This run uses the ASAP7 PDK with modified .lib files. The gates' delay, capacitance and power values were changed, so the results differ from those of the original ASAP7. The other PDK files (.lef, .gds, wire RC) are unchanged.

[src/rtl/phy_rx_pkg.sv]
// Shared constants and state encodings for the two-lane PHY receive path.
package phy_rx_pkg;

  localparam logic [7:0] COMMA      = 8'hBC;
  localparam int         LOCK_COUNT = 4;

  typedef enum logic {
    ALIGN  = 1'b0,
    LOCKED = 1'b1
  } lane_state_e;

  typedef enum logic {
    EXPECT0 = 1'b0,
    EXPECT1 = 1'b1
  } ustripe_state_e;

endpackage

[src/rtl/phy_rx_lane.sv]
// One receive lane: deserializer, comma alignment/lock, byte-to-word packer
// and a single-word holding register with its full flag.
module rx_lane
  import phy_rx_pkg::*;
#(
  parameter logic [7:0] COMMA      = phy_rx_pkg::COMMA,
  parameter int         LOCK_COUNT = phy_rx_pkg::LOCK_COUNT
) (
  input  logic        clk_32f,
  input  logic        reset,
  input  logic        data_in,
  input  logic        clear,
  output logic [31:0] word,
  output logic        full,
  output logic        locked,
  output logic        err
);

  lane_state_e state_q, state_nx;
  logic [7:0]  sr;
  logic [7:0]  sr_nx;
  logic [2:0]  bit_cnt;
  logic [3:0]  comma_cnt, cnt_nx;
  logic [1:0]  byte_cnt;
  logic [23:0] pack;
  logic        bit_rst;
  logic        boundary;
  logic        is_comma;

  // Byte decisions look at the shift register including the bit arriving now.
  assign sr_nx    = {sr[6:0], data_in};
  assign boundary = (bit_cnt == 3'd7);
  assign is_comma = (sr_nx == COMMA);
  assign locked   = (state_q == LOCKED);

  always_comb begin
    state_nx = state_q;
    cnt_nx   = comma_cnt;
    bit_rst  = 1'b0;
    if (state_q == ALIGN) begin
      if (comma_cnt == 4'd0) begin
        if (is_comma) begin
          cnt_nx  = 4'd1;
          bit_rst = 1'b1;
        end
      end else if (boundary) begin
        cnt_nx = is_comma ? comma_cnt + 4'd1 : 4'd0;
      end
      if (cnt_nx != 4'd0 && cnt_nx >= 4'(LOCK_COUNT))
        state_nx = LOCKED;
    end
  end

  always_ff @(posedge clk_32f or negedge reset) begin
    if (!reset) state_q <= ALIGN;
    else        state_q <= state_nx;
  end

  always_ff @(posedge clk_32f or negedge reset) begin
    if (!reset) begin
      sr        <= '0;
      bit_cnt   <= '0;
      comma_cnt <= '0;
      byte_cnt  <= '0;
      pack      <= '0;
      word      <= '0;
      full      <= 1'b0;
      err       <= 1'b0;
    end else begin
      sr        <= sr_nx;
      bit_cnt   <= bit_rst ? 3'd0 : bit_cnt + 3'd1;
      comma_cnt <= cnt_nx;
      err       <= 1'b0;
      if (clear) full <= 1'b0;
      if (locked && boundary) begin
        if (is_comma) begin
          // Idle inside a word: the partial word is lost.
          if (byte_cnt != 2'd0) err <= 1'b1;
          byte_cnt <= 2'd0;
        end else if (byte_cnt == 2'd3) begin
          byte_cnt <= 2'd0;
          if (full && !clear) begin
            err <= 1'b1;
          end else begin
            word <= {pack, sr_nx};
            full <= 1'b1;
          end
        end else begin
          pack     <= {pack[15:0], sr_nx};
          byte_cnt <= byte_cnt + 2'd1;
        end
      end
    end
  end

endmodule

[src/rtl/phy_rx.sv]
// Two-lane PHY receiver top: lane instances, un-striper FSM and output registers.
module phy_rx
  import phy_rx_pkg::*;
#(
  parameter logic [7:0] COMMA      = phy_rx_pkg::COMMA,
  parameter int         LOCK_COUNT = phy_rx_pkg::LOCK_COUNT
) (
  input  logic        clk_32f,
  input  logic        reset,
  input  logic        data_in_0,
  input  logic        data_in_1,
  output logic [31:0] data_out,
  output logic        valid_out,
  output logic        active_out,
  output logic        error_out
);

  logic [31:0]    word0, word1;
  logic           full0, full1;
  logic           locked0, locked1;
  logic           err0, err1;
  logic           clear0, clear1;
  logic           emit;
  logic [31:0]    emit_word;
  ustripe_state_e state_q, state_nx;

  rx_lane #(.COMMA(COMMA), .LOCK_COUNT(LOCK_COUNT)) u_lane0 (
    .clk_32f (clk_32f),
    .reset   (reset),
    .data_in (data_in_0),
    .clear   (clear0),
    .word    (word0),
    .full    (full0),
    .locked  (locked0),
    .err     (err0)
  );

  rx_lane #(.COMMA(COMMA), .LOCK_COUNT(LOCK_COUNT)) u_lane1 (
    .clk_32f (clk_32f),
    .reset   (reset),
    .data_in (data_in_1),
    .clear   (clear1),
    .word    (word1),
    .full    (full1),
    .locked  (locked1),
    .err     (err1)
  );

  // Lane 0 word always goes out before the matching lane 1 word.
  always_comb begin
    state_nx  = state_q;
    emit      = 1'b0;
    emit_word = word0;
    clear0    = 1'b0;
    clear1    = 1'b0;
    if (!active_out) begin
      state_nx = EXPECT0;
      clear0   = 1'b1;
      clear1   = 1'b1;
    end else if (state_q == EXPECT0) begin
      if (full0) begin
        emit     = 1'b1;
        clear0   = 1'b1;
        state_nx = EXPECT1;
      end
    end else if (full1) begin
      emit      = 1'b1;
      emit_word = word1;
      clear1    = 1'b1;
      state_nx  = EXPECT0;
    end
  end

  always_ff @(posedge clk_32f or negedge reset) begin
    if (!reset) state_q <= EXPECT0;
    else        state_q <= state_nx;
  end

  always_ff @(posedge clk_32f or negedge reset) begin
    if (!reset) begin
      data_out   <= '0;
      valid_out  <= 1'b0;
      active_out <= 1'b0;
      error_out  <= 1'b0;
    end else begin
      active_out <= locked0 & locked1;
      valid_out  <= emit;
      error_out  <= err0 | err1;
      if (emit) data_out <= emit_word;
    end
  end

endmodule

[config.mk]
export PLATFORM = asap7
export DESIGN_NAME = phy_rx
export DESIGN_NICKNAME = d
export VERILOG_FILES = /design/src/rtl/phy_rx_pkg.sv /design/src/rtl/phy_rx_lane.sv /design/src/rtl/phy_rx.sv
export SDC_FILE = /design/constraint.sdc
export NUM_CORES = 1
export LEC_CHECK = 0
export BC_NLDM_LIB_FILES = /design/modified/asap7sc7p5t_AO_RVT_FF_nldm_211120.lib /design/modified/asap7sc7p5t_INVBUF_RVT_FF_nldm_220122.lib /design/modified/asap7sc7p5t_OA_RVT_FF_nldm_211120.lib /design/modified/asap7sc7p5t_SIMPLE_RVT_FF_nldm_211120.lib /design/modified/asap7sc7p5t_SEQ_RVT_FF_nldm_220123.lib
export BUFFER_PORTS_ARGS = -buffer_cell BUFx4_ASAP7_75t_R
export CAP_MARGIN = 20
export CORE_MARGIN = 1
export CORE_UTILIZATION = 25
export CORNER = BC
export CTS_CLUSTER_SIZE = 16
export DETAILED_ROUTE_END_ITERATION = 12
export MAX_ROUTING_LAYER = M5
export SLEW_MARGIN = 30
export SYNTH_ARGS = -nofsm -noshare
export SYNTH_HDL_FRONTEND = slang
export SYNTH_HIERARCHICAL = 1
export SYNTH_MINIMUM_KEEP_SIZE = 0
export SYNTH_SLANG_ARGS = --single-unit
[constraint.sdc]
# times in ps, capacitances in fF
create_clock -name clk_32f -period 430 [get_ports clk_32f]
set_input_delay 43 -clock clk_32f [delete_from_list [all_inputs] [get_ports clk_32f]]
set_output_delay 43 -clock clk_32f [all_outputs]
set_load 10 [all_outputs]
[asap7_excerpts/config.mk]
# Some lines of asap7/config.mk
# A value set with ?= is a default, which the design's own settings replace.
export DONT_USE_CELLS          = *x1p*_ASAP7* *xp*_ASAP7*
export DONT_USE_CELLS          += SDF* ICG*
export MIN_ROUTING_LAYER       ?= M2
export MIN_CLK_ROUTING_LAYER   ?= M4
export MAX_ROUTING_LAYER       ?= M7
[asap7_excerpts/tech.lef]
# Some lines of asap7/lef/asap7_tech_1x_201209.lef
LAYER M2
  TYPE ROUTING ;
  DIRECTION HORIZONTAL ;
  WIDTH 0.018 ;
  PITCH 0.045 0.036 ;
END M2
LAYER M3
  TYPE ROUTING ;
  DIRECTION VERTICAL ;
  PITCH 0.036 ;
  WIDTH 0.018 ;
END M3
LAYER M4
  TYPE ROUTING ;
  DIRECTION HORIZONTAL ;
  PITCH 0.048 ;
  WIDTH 0.024 ;
END M4
LAYER M5
  TYPE ROUTING ;
  DIRECTION VERTICAL ;
  PITCH 0.048 ;
  WIDTH 0.024 ;
END M5
LAYER M6
  TYPE ROUTING ;
  DIRECTION HORIZONTAL ;
  PITCH 0.064 ;
  WIDTH 0.032 ;
END M6
LAYER M7
  TYPE ROUTING ;
  DIRECTION VERTICAL ;
  PITCH 0.064 ;
  WIDTH 0.032 ;
  TYPE ROUTING ;
  DIRECTION VERTICAL ;
END M7
# Some lines of asap7/lef/asap7sc7p5t_28_R_1x_220121a.lef
SITE asap7sc7p5t
  CLASS CORE ;
  SIZE 0.054 BY 0.270 ;
END asap7sc7p5t
[asap7_excerpts/setRC.tcl]
# Some lines of asap7/setRC.tcl
# Resistance in kohm and capacitance in fF, per um of wire. Final timing uses extracted values instead.
set_layer_rc -layer M2 -resistance 4.62311E-02 -capacitance 1.84542E-01
set_layer_rc -layer M3 -resistance 3.63251E-02 -capacitance 1.53955E-01
set_layer_rc -layer M4 -resistance 2.03083E-02 -capacitance 1.89434E-01
set_layer_rc -layer M5 -resistance 1.93005E-02 -capacitance 1.71593E-01
set_layer_rc -layer M6 -resistance 1.18619E-02 -capacitance 1.76146E-01
set_layer_rc -layer M7 -resistance 1.25311E-02 -capacitance 1.47030E-01
set_wire_rc -signal -resistance 3.23151E-02 -capacitance 1.73323E-01
set_wire_rc -clock -resistance 5.13971E-02 -capacitance 1.44549E-01
[asap7_excerpts/modified/cells.lib]
/* Modified .lib (not the original ASAP7 values) */
/* Excerpt of the modified library that the flow read. Cells: for some kinds of gate, the type with
   the most instances after synthesis of run 1. Some cells of the worst setup path after synthesis
   of run 1 are included. Some of that path's arcs have their delay table, with only the index
   points near the path's slews and loads. Of an arc's conditions, only those that set its delay on
   the path are kept. The other tables are samples, cut to their first index points. Units and
   nominal conditions, the same in each file, are given once. Other cells, attributes and tables are
   omitted. */
/* /design/modified/asap7sc7p5t_AO_RVT_FF_nldm_211120.lib (modified) */
library (asap7sc7p5t_AO_RVT_FF_nldm_211120) {
  delay_model : table_lookup;
  capacitive_load_unit (1,ff);
  leakage_power_unit : "1pW";
  time_unit : "1ps";
  voltage_unit : "1V";
  nom_voltage : 0.77;
  lu_table_template (delay_template_7x7_x1) {
    variable_1 : input_net_transition;
    variable_2 : total_output_net_capacitance;
  }
  power_lut_template (power_template_7x7_x1) {
    variable_1 : input_transition_time;
    variable_2 : total_output_net_capacitance;
  }
  cell (AO21x1_ASAP7_75t_R) {
    area : 0.08748;
    pin (Y) {
      direction : output;
      function : "(A1 * A2) + (B)";
      timing () {
        related_pin : "A2";
        timing_sense : positive_unate;
        timing_type : combinational;
        cell_fall (delay_template_7x7_x1) {
          index_1 ("20, 40, 80");
          index_2 ("0.72, 1.44, 2.88");
          values ( \
            "18.7153, 21.0613, 25.1212", \
            "22.6522, 25.0656, 29.1665", \
            "28.3624, 30.8879, 35.1284" \
          );
        }
      }
    }
    pin (A1) {
      direction : input;
      capacitance : 0.818411;
      rise_capacitance : 0.818411;
      fall_capacitance : 0.807308;
    }
    pin (A2) {
      direction : input;
      capacitance : 0.837108;
      rise_capacitance : 0.837108;
      fall_capacitance : 0.836881;
    }
    pin (B) {
      direction : input;
      capacitance : 0.837491;
      rise_capacitance : 0.8274;
      fall_capacitance : 0.837491;
    }
  }
  cell (AOI21x1_ASAP7_75t_R) {
    area : 0.11664;
    leakage_power () {
      value : 91.2956;
    }
    pin (Y) {
      direction : output;
      function : "(!A1 * !B) + (!A2 * !B)";
      internal_power () {
        related_pin : "B";
        when : "(!A1 * !A2)";
        rise_power (power_template_7x7_x1) {
          index_1 ("5, 10");
          index_2 ("0.36, 0.72");
          values ( \
            "0.224112, 0.227412", \
            "0.22034, 0.222171" \
          );
        }
      }
    }
    pin (A1) {
      direction : input;
      capacitance : 1.63652;
      rise_capacitance : 1.61473;
      fall_capacitance : 1.63652;
    }
    pin (A2) {
      direction : input;
      capacitance : 1.4385;
      rise_capacitance : 1.43727;
      fall_capacitance : 1.4385;
    }
    pin (B) {
      direction : input;
      capacitance : 1.63894;
      rise_capacitance : 1.63894;
      fall_capacitance : 1.63565;
    }
  }
}
/* /design/modified/asap7sc7p5t_INVBUF_RVT_FF_nldm_220122.lib (modified) */
library (asap7sc7p5t_INVBUF_RVT_FF_nldm_211120) {
  lu_table_template (delay_template_7x7_x1) {
    variable_1 : input_net_transition;
    variable_2 : total_output_net_capacitance;
  }
  cell (BUFx2_ASAP7_75t_R) {
    area : 0.0729;
    leakage_power () {
      value : 99.1556;
    }
    pin (Y) {
      direction : output;
      function : "A";
    }
    pin (A) {
      direction : input;
      capacitance : 0.628976;
      rise_capacitance : 0.628976;
      fall_capacitance : 0.62861;
    }
  }
  cell (BUFx3_ASAP7_75t_R) {
    area : 0.08748;
    pin (Y) {
      direction : output;
      function : "A";
      timing () {
        related_pin : "A";
        timing_sense : positive_unate;
        timing_type : combinational;
        cell_fall (delay_template_7x7_x1) {
          index_1 ("5, 10");
          index_2 ("2.88, 5.76, 11.52");
          values ( \
            "8.13356, 9.73624, 12.5669", \
            "9.08647, 10.6851, 13.5169" \
          );
        }
      }
    }
    pin (A) {
      direction : input;
      capacitance : 0.755929;
      rise_capacitance : 0.755769;
      fall_capacitance : 0.755929;
    }
  }
  cell (INVx1_ASAP7_75t_R) {
    area : 0.04374;
    leakage_power () {
      value : 35.8778;
    }
    pin (Y) {
      direction : output;
      function : "!A";
      timing () {
        related_pin : "A";
        timing_sense : negative_unate;
        timing_type : combinational;
        cell_fall (delay_template_7x7_x1) {
          index_1 ("5, 10, 20");
          index_2 ("2.88, 5.76, 11.52");
          values ( \
            "8.75642, 14.7593, 26.7346", \
            "10.2327, 16.1771, 28.1301", \
            "12.923, 19.1243, 30.9919" \
          );
        }
      }
    }
    pin (A) {
      direction : input;
      capacitance : 0.711065;
      rise_capacitance : 0.711025;
      fall_capacitance : 0.711065;
    }
  }
}
/* /design/modified/asap7sc7p5t_OA_RVT_FF_nldm_211120.lib (modified) */
library (asap7sc7p5t_OA_RVT_FF_nldm_211120) {
  lu_table_template (delay_template_7x7_x1) {
    variable_1 : input_net_transition;
    variable_2 : total_output_net_capacitance;
  }
  cell (OA211x2_ASAP7_75t_R) {
    area : 0.11664;
    pin (Y) {
      direction : output;
      function : "(A1 * B * C) + (A2 * B * C)";
      timing () {
        related_pin : "C";
        timing_sense : positive_unate;
        timing_type : combinational;
        when : "(A1 * A2 * B)";
        cell_fall (delay_template_7x7_x1) {
          index_1 ("5, 10");
          index_2 ("1.44, 2.88");
          values ( \
            "18.7292, 20.7332", \
            "19.7827, 21.7959" \
          );
        }
      }
    }
    pin (A1) {
      direction : input;
      capacitance : 0.503284;
      rise_capacitance : 0.499074;
      fall_capacitance : 0.503284;
    }
    pin (A2) {
      direction : input;
      capacitance : 0.53049;
      rise_capacitance : 0.530162;
      fall_capacitance : 0.53049;
    }
    pin (B) {
      direction : input;
      capacitance : 0.406426;
      rise_capacitance : 0.406426;
      fall_capacitance : 0.400171;
    }
    pin (C) {
      direction : input;
      capacitance : 0.415953;
      rise_capacitance : 0.415953;
      fall_capacitance : 0.408402;
    }
  }
  cell (OA21x2_ASAP7_75t_R) {
    area : 0.10206;
    leakage_power () {
      value : 177.589;
    }
    pin (Y) {
      direction : output;
      function : "(A1 * B) + (A2 * B)";
    }
    pin (A1) {
      direction : input;
      capacitance : 0.575072;
      rise_capacitance : 0.567412;
      fall_capacitance : 0.575072;
    }
    pin (A2) {
      direction : input;
      capacitance : 0.603096;
      rise_capacitance : 0.603096;
      fall_capacitance : 0.603032;
    }
    pin (B) {
      direction : input;
      capacitance : 0.591779;
      rise_capacitance : 0.591779;
      fall_capacitance : 0.585204;
    }
  }
}
/* /design/modified/asap7sc7p5t_SIMPLE_RVT_FF_nldm_211120.lib (modified) */
library (asap7sc7p5t_SIMPLE_RVT_FF_nldm_250407) {
  lu_table_template (delay_template_7x7) {
    variable_1 : input_net_transition;
    variable_2 : total_output_net_capacitance;
  }
  power_lut_template (power_template_7x7) {
    variable_1 : input_transition_time;
    variable_2 : total_output_net_capacitance;
  }
  cell (AND4x1_ASAP7_75t_R) {
    area : 0.10206;
    cell_leakage_power : 54.1556;
    leakage_power () {
      value : 54.1556;
    }
    pin (Y) {
      direction : output;
      function : "(A * B * C * D)";
      timing () {
        related_pin : "A";
        timing_sense : positive_unate;
        timing_type : combinational;
        cell_rise (delay_template_7x7) {
          index_1 ("5, 10, 20");
          index_2 ("0.72, 1.44");
          values ( \
            "18.4633, 21.262", \
            "19.5861, 22.3836", \
            "22.0996, 24.8844" \
          );
        }
      }
      internal_power () {
        related_pin : "D";
        rise_power (power_template_7x7) {
          index_1 ("5, 10");
          index_2 ("0.72, 1.44");
          values ( \
            "0.426479, 0.434558", \
            "0.415518, 0.423442" \
          );
        }
      }
    }
    pin (A) {
      direction : input;
      capacitance : 0.841715;
      rise_capacitance : 0.840177;
      fall_capacitance : 0.841715;
    }
    pin (B) {
      direction : input;
      capacitance : 0.78574;
      rise_capacitance : 0.78574;
      fall_capacitance : 0.772244;
    }
    pin (C) {
      direction : input;
      capacitance : 0.783502;
      rise_capacitance : 0.783502;
      fall_capacitance : 0.768809;
    }
    pin (D) {
      direction : input;
      capacitance : 0.806472;
      rise_capacitance : 0.806472;
      fall_capacitance : 0.790845;
    }
  }
  cell (NAND2x1_ASAP7_75t_R) {
    area : 0.08748;
    cell_leakage_power : 91.2785;
    leakage_power () {
      value : 91.2785;
    }
    pin (Y) {
      direction : output;
      function : "(!A) + (!B)";
      timing () {
        related_pin : "B";
        timing_sense : negative_unate;
        timing_type : combinational;
        cell_rise (delay_template_7x7) {
          index_1 ("10, 20, 40");
          index_2 ("0.72, 1.44, 2.88");
          values ( \
            "8.35014, 10.6105, 14.8625", \
            "10.7494, 13.7388, 18.4733", \
            "14.2628, 18.1793, 24.3948" \
          );
        }
      }
    }
    pin (A) {
      direction : input;
      capacitance : 1.06819;
      rise_capacitance : 1.06819;
      fall_capacitance : 1.03486;
    }
    pin (B) {
      direction : input;
      capacitance : 1.06974;
      rise_capacitance : 1.06815;
      fall_capacitance : 1.06974;
    }
  }
  cell (NOR2x1_ASAP7_75t_R) {
    area : 0.08748;
    cell_leakage_power : 43.1205;
    leakage_power () {
      value : 43.1205;
    }
    pin (Y) {
      direction : output;
      function : "(!A * !B)";
      timing () {
        related_pin : "A";
        timing_sense : negative_unate;
        timing_type : combinational;
        cell_fall (delay_template_7x7) {
          index_1 ("10, 20");
          index_2 ("0.72, 1.44");
          values ( \
            "5.93221, 7.19362", \
            "7.53795, 9.13696" \
          );
        }
      }
    }
    pin (A) {
      direction : input;
      capacitance : 1.18749;
      rise_capacitance : 1.1475;
      fall_capacitance : 1.18749;
    }
    pin (B) {
      direction : input;
      capacitance : 1.20357;
      rise_capacitance : 1.20357;
      fall_capacitance : 1.20143;
    }
  }
  cell (OR3x1_ASAP7_75t_R) {
    area : 0.08748;
    cell_leakage_power : 107.026;
    leakage_power () {
      value : 107.026;
    }
    pin (Y) {
      direction : output;
      function : "(A) + (B) + (C)";
      timing () {
        related_pin : "A";
        timing_sense : positive_unate;
        timing_type : combinational;
        cell_rise (delay_template_7x7) {
          index_1 ("5, 10");
          index_2 ("0.72, 1.44");
          values ( \
            "7.589, 9.17024", \
            "8.65807, 10.2413" \
          );
        }
      }
    }
    pin (A) {
      direction : input;
      capacitance : 0.719065;
      rise_capacitance : 0.719065;
      fall_capacitance : 0.717714;
    }
    pin (B) {
      direction : input;
      capacitance : 0.674506;
      rise_capacitance : 0.661606;
      fall_capacitance : 0.674506;
    }
    pin (C) {
      direction : input;
      capacitance : 0.710895;
      rise_capacitance : 0.696479;
      fall_capacitance : 0.710895;
    }
  }
  cell (TIEHIx1_ASAP7_75t_R) {
    area : 0.04374;
    cell_leakage_power : 1.1416;
    leakage_power () {
      value : 1.1416;
    }
    pin (H) {
      direction : output;
      function : "1";
    }
  }
  cell (XOR2x2_ASAP7_75t_R) {
    area : 0.16038;
    cell_leakage_power : 157.72;
    leakage_power () {
      value : 157.72;
    }
    pin (Y) {
      direction : output;
      function : "(A * !B) + (!A * B)";
      timing () {
        related_pin : "A";
        timing_sense : non_unate;
        timing_type : combinational;
        cell_rise (delay_template_7x7) {
          index_1 ("5, 10, 20");
          index_2 ("1.44, 2.88");
          values ( \
            "24.6444, 27.4026", \
            "26.2099, 28.9724", \
            "28.9324, 31.6973" \
          );
        }
      }
    }
    pin (A) {
      direction : input;
      capacitance : 1.06553;
      rise_capacitance : 0.983029;
      fall_capacitance : 1.06553;
    }
    pin (B) {
      direction : input;
      capacitance : 1.15746;
      rise_capacitance : 1.15746;
      fall_capacitance : 1.15046;
    }
  }
}
/* /design/modified/asap7sc7p5t_SEQ_RVT_FF_nldm_220123.lib (modified) */
library (asap7sc7p5t_SEQ_RVT_FF_nldm_220123) {
  lu_table_template (delay_template_7x7) {
    variable_1 : input_net_transition;
    variable_2 : total_output_net_capacitance;
  }
  power_lut_template (passive_power_template_7x1) {
    variable_1 : input_transition_time;
  }
  cell (DFFASRHQNx1_ASAP7_75t_R) {
    area : 0.37908;
    leakage_power () {
      value : 183.044;
    }
    pin (QN) {
      direction : output;
      function : "IQN";
      timing () {
        related_pin : "CLK";
        timing_sense : non_unate;
        timing_type : rising_edge;
        cell_rise (delay_template_7x7) {
          index_1 ("5, 10");
          index_2 ("1.44, 2.88");
          values ( \
            "22.6664, 25.931", \
            "23.5206, 26.7867" \
          );
        }
      }
    }
    pin (CLK) {
      direction : input;
      capacitance : 0.674224;
      rise_capacitance : 0.674224;
      fall_capacitance : 0.673964;
      internal_power () {
        when : "(!D * !RESETN * !SETN * !QN)";
        rise_power (passive_power_template_7x1) {
          index_1 ("5, 10, 20");
          values ( \
            "0.237495, 0.234059, 0.23073" \
          );
        }
      }
    }
    pin (D) {
      direction : input;
      capacitance : 0.835395;
      rise_capacitance : 0.835395;
      fall_capacitance : 0.831485;
    }
    pin (RESETN) {
      direction : input;
      capacitance : 1.0759;
      rise_capacitance : 1.0759;
      fall_capacitance : 1.07241;
    }
    pin (SETN) {
      direction : input;
      capacitance : 1.56038;
      rise_capacitance : 1.55723;
      fall_capacitance : 1.56038;
    }
    ff (IQN,IQNN) {
      clear : "!SETN";
      clocked_on : "CLK";
      next_state : "!D";
      preset : "!RESETN";
    }
  }
}
The following results are with the modified .lib, not the original.
# The excerpt's cells in the synthesized netlist of run 1
# synth_cell_usage
cell,n,area_um2
DFFASRHQNx1,186,70.509
INVx1,122,5.336
AOI21x1,85,9.914
AND4x1,54,5.511
NAND2x1,39,3.412
OA21x2,38,3.878
BUFx2,26,1.895
NOR2x1,15,1.312
AO21x1,13,1.137
BUFx3,12,1.050
OR3x1,11,0.962
OA211x2,4,0.467
TIEHIx1,3,0.131
XOR2x2,2,0.321
types not in the excerpt (23),126,16.942
total,736,122.778

# Worst setup path after synthesis of run 1, arc by arc
# Ideal clock, no wire load.
# synth_path_start
kind,register to register
launch_clock_arrival_ps,0.0
# synth_path_arcs
cell,pins,edge_in_out,in_slew_ps,fanout,load_cap_fF,arc_delay_ps,out_arrival_ps
DFFASRHQNx1,CLK->QN,rise->rise,0.0,3,2.61,24.5,24.5
INVx1,A->Y,rise->fall,14.4,4,4.41,14.6,39.1
AO21x1,A2->Y,fall->fall,21.6,2,1.86,22.6,61.7
NOR2x1,A->Y,fall->rise,13.7,3,2.53,9.6,71.3
NOR2x1,A->Y,rise->fall,13.6,1,0.41,5.9,77.2
OA211x2,C->Y,fall->fall,5.8,1,0.76,17.9,95.2
BUFx3,A->Y,fall->fall,6.6,9,7.36,10.8,106.0
BUFx3,A->Y,fall->fall,9.0,10,10.70,12.9,118.9
NAND2x1,B->Y,fall->rise,12.2,1,0.59,8.4,127.4
OA21x2,B->Y,rise->rise,13.2,1,0.84,11.5,138.8
# synth_path_end
arrival_time_ps,138.8
required_ps,421.9
setup_slack_ps,283.0

The following results are with the modified .lib, not the original.
==> results of run 1 <==
through the flow:
step,utilization,hold slack (ps),area [µm²]
global route,0.296,8.27,143
detailed placement,0.281,25.5,136
global placement,0.279,25.2,135
floorplan,-,23.2,131
finish,0.296,8.97,143
CTS,0.296,8.98,143
flip-flops by register name, summed over array words and instances, names as in the netlist, 2 cells and up:
signal             flops
data_out              32
u_lane0/bit_cnt        3
u_lane0/byte_cnt       2
u_lane0/comma_cnt      4
u_lane0/pack          24
u_lane0/sr             7
u_lane0/word          32
u_lane1/bit_cnt        3
u_lane1/byte_cnt       2
u_lane1/comma_cnt      4
u_lane1/pack          24
u_lane1/sr             7
u_lane1/word          32
cell families after synthesis:
| group | synth area share |
|---|---|
| AND/OR/NAND/NOR | 0.151 |
| other | 0.00107 |
| buffers and inverters | 0.0866 |
| XOR/XNOR | 0.00261 |
| AO/OA/AOI/OAI | 0.185 |
| flip-flops | 0.574 |
cell usage in the layout (no fill, tap or decap), types with 3 or more instances in the layout:
cell type	synthesis	routed
AND2x2	10	10
AND2x4	19	19
AND3x1	8	8
AND4x1	54	54
AO21x1	13	13
AO222x2	32	32
AOI21x1	85	85
BUFx16f	0	17
BUFx3	12	5
BUFx4	0	38
DFFASRHQNx1	186	186
INVx1	122	122
INVx2	2	3
INVx4	2	6
INVx5	0	3
NAND2x1	39	39
NAND2x2	3	3
NOR2x1	15	15
OA211x2	4	4
OA21x2	38	38
OAI21x1	8	8
OAI22x1	3	3
OR2x2	9	9
OR3x1	11	11
OR4x1	4	4
TIEHIx1	3	186
cell type report:
cell class	instances	area, µm²
clock buffer	17	5.31
clock inverter	14	1.87
fill	2101	340
inverter	127	5.70
multi-input combinational	369	41.5
sequential	186	70.5
tap	162	4.72
tie	186	8.14
timing repair buffer	46	5.02
worst max-delay path, delay by kind of cell (launching register included):
family,cells,cell delay (ps)
simple gates,3,46
compound gates,3,85
flops,1,26
buf+inv,1,16
power by group:
part           leakage, nW  switching (mW)  internal, mW  total, mW
combinational         40.2           0.309         0.124      0.433
clock                 7.38           0.351         0.266      0.617
sequential            21.2          0.0565         0.465      0.521
total                 68.8           0.716         0.855       1.57
per-layer routing:
| layer | global-route usage | up-vias |
|---|---|---|
| M5 | 0.00985 | 0 |
| M6 | - | 0 |
| M7 | - | - |
| M2 | 0.120 | 4429 |
| M1 | - | 2688 |
| M4 | 0.0162 | 18 |
| M3 | 0.0911 | 318 |
worst paths after layout:
check | start | to | slack [ps] | depth (start not counted)
worst max-delay path | u_lane1/full | u_lane1/word[27] | 201 | 7
worst min-delay path | data_in_0 | u_lane0/sr[0] | 9 | 1
worst max register to register | u_lane1/full | u_lane1/word[27] | 201 | 7
worst min register to register | u_lane0/byte_cnt[0] | u_lane0/byte_cnt[1] | 24 | 1
max in group asynchronous | reset | u_lane1/pack[3] | 302 | 3
min in group asynchronous | reset | u_lane1/word[25] | 17 | 1
==> results.py, run 1 <==
metrics = {
    "clock_tree": {
        "cts_resized": 0,
        "clockBufferDepth": 2,
        "clk_latency_ps": 39,
        "clock_sinks": 186,
        "clk_pin_slew_ps": 10,
        "cts_tree": "done",
        "cts-root-buf": "BUFx8",
        "cts_hold_buffers": 0,
        "cts_setup_buffers": 0,
        "htreeDepth": 4,
        "cts_buffers": 17,
    },
    "worst_setup_path": {
        "cpPeakStageDelay_ps": 48,
        "worstSetupEndpointType": "flop",
        "critPathLaunchType": "flop",
        "cp.required_ps": 456,
        "cpMostUsedCell": "NOR2x1",
        "worstSetupPathType": "reg2reg",
        "crit_fanout": 63,
        "cp_slowest_cell": "OA211x2",
        "critPathArrivalTime_ps": 255,
        "critical_path.cell_chain": "INVx1 > AO21x1 > NOR2x1 > NOR2x1 > OA211x2 > NAND2x1 > OA21x2",
    },
    "drt": {
        "drtIter0Drc": 240,
        "vias_per_cell": 6.73,
        "antenna_left": 0,
        "wl_per_cell_um": 2.05,
        "dr_total_vias": 7453,
        "post-route-drc-count": 0,
        "wl_m2_um": 961,
        "top_layer": "M5",
        "detail_route.first_pass.iterations": 4,
        "wl_m4_um": 184,
        "m3RoutedLength_mm": 1.10,
        "wl_mm": 2.27,
    },
    "place": {
        "place_inst": 1076,
        "place.detailed.hpwl_mm": 1.56,
        "dp_slack_ps": 224,
        "portBuffers": 38,
        "place.gp.congestion": 0.576,
    },
    "floorplan": {
        "dieArea_um2": 584,
        "die-width_um": 24.2,
        "rows": 81,
        "initial_core_util": 0.254,
        "die_h_um": 24.2,
        "ioPinCount": 39,
        "coreArea_um2": 483,
    },
    "sta": {
        "setup_slack_ps": 201,
        "setup_viol": 0,
        "fmax_mhz": 4360,
        "tns_ps": 0,
        "post-route-period-util": 0.533,
        "drv_slew": 0,
        "rsz0062_at_grt": "no",
        "slew_headroom": 0.411,
        "hold_viol_final": 0,
        "min_period_ps": 229,
        "finClkSkew_ps": 6.12,
        "tightest_slew_ps": 188,
    },
    "synth": {
        "synth.area.top_cells": "DFFASRHQNx1 (57%), AOI21x1 (8.1%), AO222x2 (4.6%), AND4x1 (4.5%), INVx1 (4.3%)",
        "synthCells": 736,
        "synth-seq-cells": 186,
        "syn_area_um2": 123,
        "synth_area_leader_cell": "DFFASRHQNx1",
        "syn_area_per_cell_um2": 0.167,
        "synth-main-ff-cell": "DFFASRHQNx1",
        "yosys.cell_count.top_type": "DFFASRHQNx1",
        "yosys_warnings": 34,
        "async_flop_share": 1.00,
        "netlist_top_cells_count": "DFFASRHQNx1 (186), INVx1 (122), AOI21x1 (85), AND4x1 (54), NAND2x1 (39)",
        "yosysSeqAreaShare": 0.574,
        "yosys.area.top_type_share": 0.574,
        "synth_cell_types": 37,
    },
    "power": {
        "totalPowerFinal_mw": 1.57,
        "p_leak_nw": 68.8,
        "ir_drop_mv": 8.62,
        "p_per_area_nw_per_um2": 11000,
    },
    "status": {
        "outcome": "completed",
    },
    "layout": {
        "antenna_cells": 0,
        "syn2layout_area_growth_pct": 16.3,
        "final_cells": 1107,
        "layout-drive-gt1-share": 0.216,
        "finalNetCount": 937,
    },
    "global_routing": {
        "grt_pass1_wl_mm": 3.61,
        "gr-total-overflow": 0,
        "grt.total_usage": 0.0630,
        "grt_start_max_net_pins": 67,
        "grt_pass1_vias": 6534,
    },
    "worst_hold_path": {
        "hold_path.class": "in2reg",
    },
    "flow_run": {
        "cap_violations": 0,
    },
}
Note: power is estimated with default switching activity, not from simulation.
==> inputs of run 2 (changes only) <==
==> constraint.sdc (replaced) <==
# times in ps, capacitances in fF
create_clock -name clk_32f -period 221 [get_ports clk_32f]
set_input_delay 22.1 -clock clk_32f [delete_from_list [all_inputs] [get_ports clk_32f]]
set_output_delay 22.1 -clock clk_32f [all_outputs]
set_load 10 [all_outputs]
The following results are with the modified .lib, not the original.
==> results.py, run 2 (synthesis results as in run 1) <==
metrics = {
    "sta": {
        "slew_headroom": 0.606,
        "finClkSkew_ps": 7.93,
        "rsz0062_at_grt": "no",
        "min_period_ps": 180,
        "setup_viol": 0,
        "tightest_slew_ps": 126,
        "holdWs_ps": -2.54,
        "tns_ps": 0,
        "fmax_mhz": 5560,
        "drv_slew": 0,
        "hold_viol_final": 1,
        "post-route-period-util": 0.814,
    },
    "clock_tree": {
        "cts-root-buf": "BUFx8",
        "cts_buffers": 17,
        "cts_tree": "done",
        "clock_sinks": 186,
        "cts_hold_buffers": 4,
        "clockBufferDepth": 2,
        "clk_latency_ps": 40,
        "clk_pin_slew_ps": 8,
        "cts_resized": 0,
        "cts_setup_buffers": 0,
        "htreeDepth": 4,
    },
    "power": {
        "p_clk_frac": 0.400,
        "switchingPower_mw": 1.43,
        "totalPowerFinal_mw": 3.11,
        "ir_drop_mv": 16.0,
        "internal_power_mw": 1.68,
        "swShare": 0.460,
        "p_comb_frac": 0.273,
        "p_leak_nw": 70.4,
        "p_per_area_nw_per_um2": 21400,
        "power_frac_seq": 0.327,
    },
    "layout": {
        "final_cells": 1123,
        "layout-drive-gt1-share": 0.228,
        "final_cell_mix": "DFFASRHQNx1 (186), TIEHIx1 (186), INVx1 (123)",
        "reg_top3": "data_out (32), u_lane0/word (32), u_lane1/word (32)",
        "antenna_cells": 0,
        "finalNetCount": 952,
        "final_cell_area_um2": 145,
        "syn2layout_area_growth_pct": 18.1,
    },
    "worst_setup_path": {
        "crit_family": "compound AO/OA/AOI/OAI gates",
        "cp.required_ps": 248,
        "critPathLaunchType": "flop",
        "reg2reg_depth": 8,
        "critPathArrivalTime_ps": 207,
        "worstSetupEndpointType": "flop",
        "critical_path.cell_chain": "INVx1 > AO21x1 > NOR2x1 > NOR2x1 > OA211x2 > BUFx3 > NAND2x1 > OA21x2",
        "worst-r2r-setup-slack_ps": 41,
        "crit_fanout": 39,
        "cpMostUsedCell": "NOR2x1",
        "worstSetupPathType": "reg2reg",
        "timing.rr.end": "u_lane1/word[29]",
        "critPathBufInv": 2,
        "cpPeakStageDelay_ps": 26,
        "timing.rr.start": "u_lane1/full",
        "cp_slowest_cell": "DFFASRHQNx1",
    },
    "floorplan": {
        "dieArea_um2": 584,
        "die-width_um": 24.2,
        "die_h_um": 24.2,
        "rows": 81,
        "coreArea_um2": 483,
        "ioPinCount": 39,
        "initial_core_util": 0.254,
    },
    "place": {
        "portBuffers": 38,
        "place_inst": 1087,
        "place.gp.congestion": 0.571,
        "place.detailed.hpwl_mm": 1.64,
        "placed_cell_area_um2": 136,
    },
    "global_routing": {
        "grt_pass1_vias": 6422,
        "m2_usage": 0.123,
        "gr-total-overflow": 0,
        "grt_util_m3": 0.0918,
        "grt_busiest_layer": "M2",
        "grt_pass1_wl_mm": 3.61,
        "grt_use_m4": 0.0152,
        "grt.total_usage": 0.0638,
        "grt_start_max_net_pins": 68,
    },
    "flow_run": {
        "cap_violations": 0,
    },
    "drt": {
        "post-route-drc-count": 0,
        "wl_mm": 2.31,
        "vias_per_cell": 6.68,
        "wl_per_cell_um": 2.06,
        "dr_total_vias": 7498,
        "drtIter0Drc": 213,
        "antenna_left": 0,
        "detail_route.first_pass.iterations": 4,
    },
    "status": {
        "outcome": "complete, but fails checks",
        "violations": "hold timing",
    },
    "worst_hold_path": {
        "hold_path.class": "in2async",
    },
}
-- run 2: cell count changes in the layout (fill, tap and decap cells not counted), sizes merged --
| cell | delta |
|---|---|
| BUF | +15 |
| CKINVDC | +4 |
| INV | -3 |
-- run 2: worst max path at each step --
| stage | start | endpoint | slack (ps) | depth (start not counted) |
|---|---|---|---|---|
| floorplan | u_lane1/full | u_lane1/word[6] | 74 | 9 |
| global placement | u_lane1/bit_cnt[0] | u_lane1/pack[22] | 55 | 5 |
| detailed placement | u_lane1/bit_cnt[0] | u_lane1/pack[1] | 53 | 5 |
| CTS | u_lane1/bit_cnt[0] | u_lane1/pack[1] | 46 | 5 |
| global route | u_lane1/full | u_lane1/word[29] | 38 | 8 |
| finish | u_lane1/full | u_lane1/word[29] | 41 | 8 |
-- run 2: final cells by class --
cell class	instances	area [µm²]
clock buffers	17	5.31
clock inverters	15	2.90
fillers	2130	338
inverters	127	5.70
multi-input cells	369	41.5
flip-flops and latches	186	70.5
well taps	162	4.72
tie cells	186	8.14
repair buffers	61	6.18
-- run 2: power by group through the flow --
| stage | clock [mW] | sequential (mW) | combinational (mW) |
|---|---|---|---|
| 3_3_place_gp | 0 | 1.03 | 0.846 |
| 4_1_cts | 1.26 | 1.02 | 0.854 |
| 2_1_floorplan | 0 | 1.01 | 0.649 |
| 5_1_grt | 1.30 | 1.02 | 0.882 |
| 3_5_place_dp | 0 | 1.03 | 0.850 |
| 6_report | 1.24 | 1.02 | 0.850 |
-- run 2: metal layers --
metal	share of wire	wire length, µm
M2	0.43	1010
M3	0.48	1110
M4	0.070	161
M5	0.014	32
M6	0	0
M7	0	0
-- run 2: stage by stage --
step	hold slack [ps]	setup slack [ps]	utilization
floorplan	12.6	74.0	-
global placement	25.7	55.1	0.283
detailed placement	25.7	52.8	0.283
CTS	2.00	46.1	0.300
global route	0.900	38.0	0.300
finish	-2.54	41.2	0.300
==> inputs of run 3 (changes only) <==
==> constraint.sdc (replaced) <==
# times in ps, capacitances in fF
create_clock -name clk_32f -period 170 [get_ports clk_32f]
set_input_delay 17 -clock clk_32f [delete_from_list [all_inputs] [get_ports clk_32f]]
set_output_delay 17 -clock clk_32f [all_outputs]
set_load 10 [all_outputs]
The following results are with the modified .lib, not the original.
==> results.py, run 3 (synthesis results as in run 1) <==
metrics = {
    "sta": {
        "min_period_ps": 159,
        "fmax_mhz": 6300,
        "post-route-period-util": 0.933,
        "tightest_slew_ps": 94.4,
        "setup_slack_ps": 11.4,
        "rsz0062_at_grt": "no",
        "hold_viol_final": 0,
        "slew_headroom": 0.705,
        "tns_ps": 0,
        "holdWs_ps": 1.36,
        "setup_viol": 0,
        "drv_slew": 0,
        "finClkSkew_ps": 7.18,
    },
    "layout": {
        "final_cell_mix": "DFFASRHQNx1 (186), TIEHIx1 (186), INVx1 (122)",
        "antenna_cells": 0,
        "post-route-util": 0.302,
        "finalNetCount": 972,
        "final_cells": 1142,
        "final_cell_area_um2": 146,
        "layout-drive-gt1-share": 0.244,
        "reg_top3": "data_out (32), u_lane0/word (32), u_lane1/word (32)",
        "syn2layout_area_growth_pct": 18.8,
    },
    "place": {
        "place.detailed.hpwl_mm": 1.72,
        "dp_slack_ps": 18.3,
        "portBuffers": 38,
        "place_inst": 1102,
        "place.gp.congestion": 0.574,
        "placed_cell_area_um2": 138,
    },
    "global_routing": {
        "gr-total-overflow": 0,
        "grt_pass1_vias": 6768,
        "grt.total_usage": 0.0660,
        "grt_pass1_wl_mm": 3.78,
        "grt_start_max_net_pins": 49,
    },
    "power": {
        "switchingPower_mw": 1.83,
        "swShare": 0.456,
        "p_leak_nw": 73.6,
        "p_clk_frac": 0.390,
        "totalPowerFinal_mw": 4.00,
        "ir_drop_mv": 20.2,
        "power_frac_seq": 0.331,
        "p_comb_frac": 0.279,
        "internal_power_mw": 2.17,
        "p_per_area_nw_per_um2": 27400,
    },
    "floorplan": {
        "coreArea_um2": 483,
        "die-width_um": 24.2,
        "initial_core_util": 0.254,
        "dieArea_um2": 584,
        "die_h_um": 24.2,
        "rows": 81,
        "ioPinCount": 39,
    },
    "clock_tree": {
        "htreeDepth": 4,
        "clk_latency_ps": 40,
        "clk_pin_slew_ps": 10,
        "cts_buffers": 17,
        "cts_resized": 0,
        "cts_tree": "done",
        "clockBufferDepth": 2,
        "clock_sinks": 186,
        "cts-root-buf": "BUFx8",
    },
    "drt": {
        "antenna_left": 0,
        "vias_per_cell": 6.66,
        "wl_per_cell_um": 2.10,
        "wl_mm": 2.40,
        "drtIter0Drc": 250,
        "detail_route.first_pass.iterations": 4,
        "dr_total_vias": 7608,
        "post-route-drc-count": 0,
    },
    "worst_setup_path": {
        "cp_slowest_cell": "DFFASRHQNx1",
        "critical_path.cell_chain": "INVx1 > AO21x1 > OA21x2 > NAND3x2 > BUFx6f > AOI21x1",
        "crit_start": "u_lane0/full",
        "worst-r2r-setup-slack_ps": 11,
        "critPathArrivalTime_ps": 184,
        "worstSetupEndpointType": "flop",
        "endpoint": "u_lane0/word[30]",
        "cpPeakStageDelay_ps": 25,
        "timing.rr.start": "u_lane0/full",
        "worstSetupPathType": "reg2reg",
        "timing.rr.end": "u_lane0/word[30]",
        "critPathLaunchType": "flop",
        "crit_fanout": 23,
        "cp.required_ps": 196,
        "critPathBufInv": 2,
        "crit_cells": 6,
        "crit_family": "compound AO/OA/AOI/OAI gates",
        "reg2reg_depth": 6,
    },
    "worst_hold_path": {
        "hold_path.class": "in2reg",
        "hold_start": "data_in_0",
    },
    "status": {
        "outcome": "completed",
    },
    "flow_run": {
        "cap_violations": 0,
    },
}
[run 3: changes by cell type in the layout (fill, tap and decap cells not counted), sizes merged]
cell	before	now
BUF	78	98
INV	136	140
CKINVDC	6	1
[run 3: what timing repair did]
item | 4_1_cts | 5_1_grt
endpoints found under the hold margin | 15 | 2
setup endpoints to repair | 0 | 0
setup buffers | 0 | 0
hold buffers | 8 | 1
[run 3: final cells by class]
type	instances	area (µm²)
Sequential cell	186	70.5
Tie cell	186	8.14
Clock inverter	14	1.59
Fill cell	2153	337
Inverter	127	5.70
Multi-Input combinational cell	369	41.5
Tap cell	162	4.72
Timing Repair Buffer	81	8.38
Clock buffer	17	5.31
[run 3: worst min path at each step]
stage                                 end  slack, ps  depth (start not counted)
final                       u_lane0/sr[0]          1                          4
after global routing        u_lane0/sr[0]        0.5                          4
after CTS                 u_lane1/pack[9]          2                          3
after detailed placement    u_lane0/sr[0]         22                          1
after global placement      u_lane0/sr[0]         22                          1
after floorplan                active_out          8                          0
[run 3: worst min-delay path: cells and delay by family]
family	cells	cell delay (ps)
buffers and inverters	4	31
[run 3: power groups by stage]
stage               Clock [mW]  Combinational (mW)  Sequential (mW)
detailed placement           0                1.12             1.34
global placement             0                1.11             1.34
global route              1.62                1.16             1.33
CTS                       1.57                1.12             1.33
floorplan                    0               0.844             1.32
finish                    1.56                1.12             1.32
[run 3: per-layer routing]
metal,global-route usage,up-vias,wire length (µm)
M1,-,2758,-
M2,0.126,4482,1030
M3,0.0980,339,1170
M4,0.0142,29,167
M5,0.0103,0,27
M6,-,0,0
M7,-,-,0
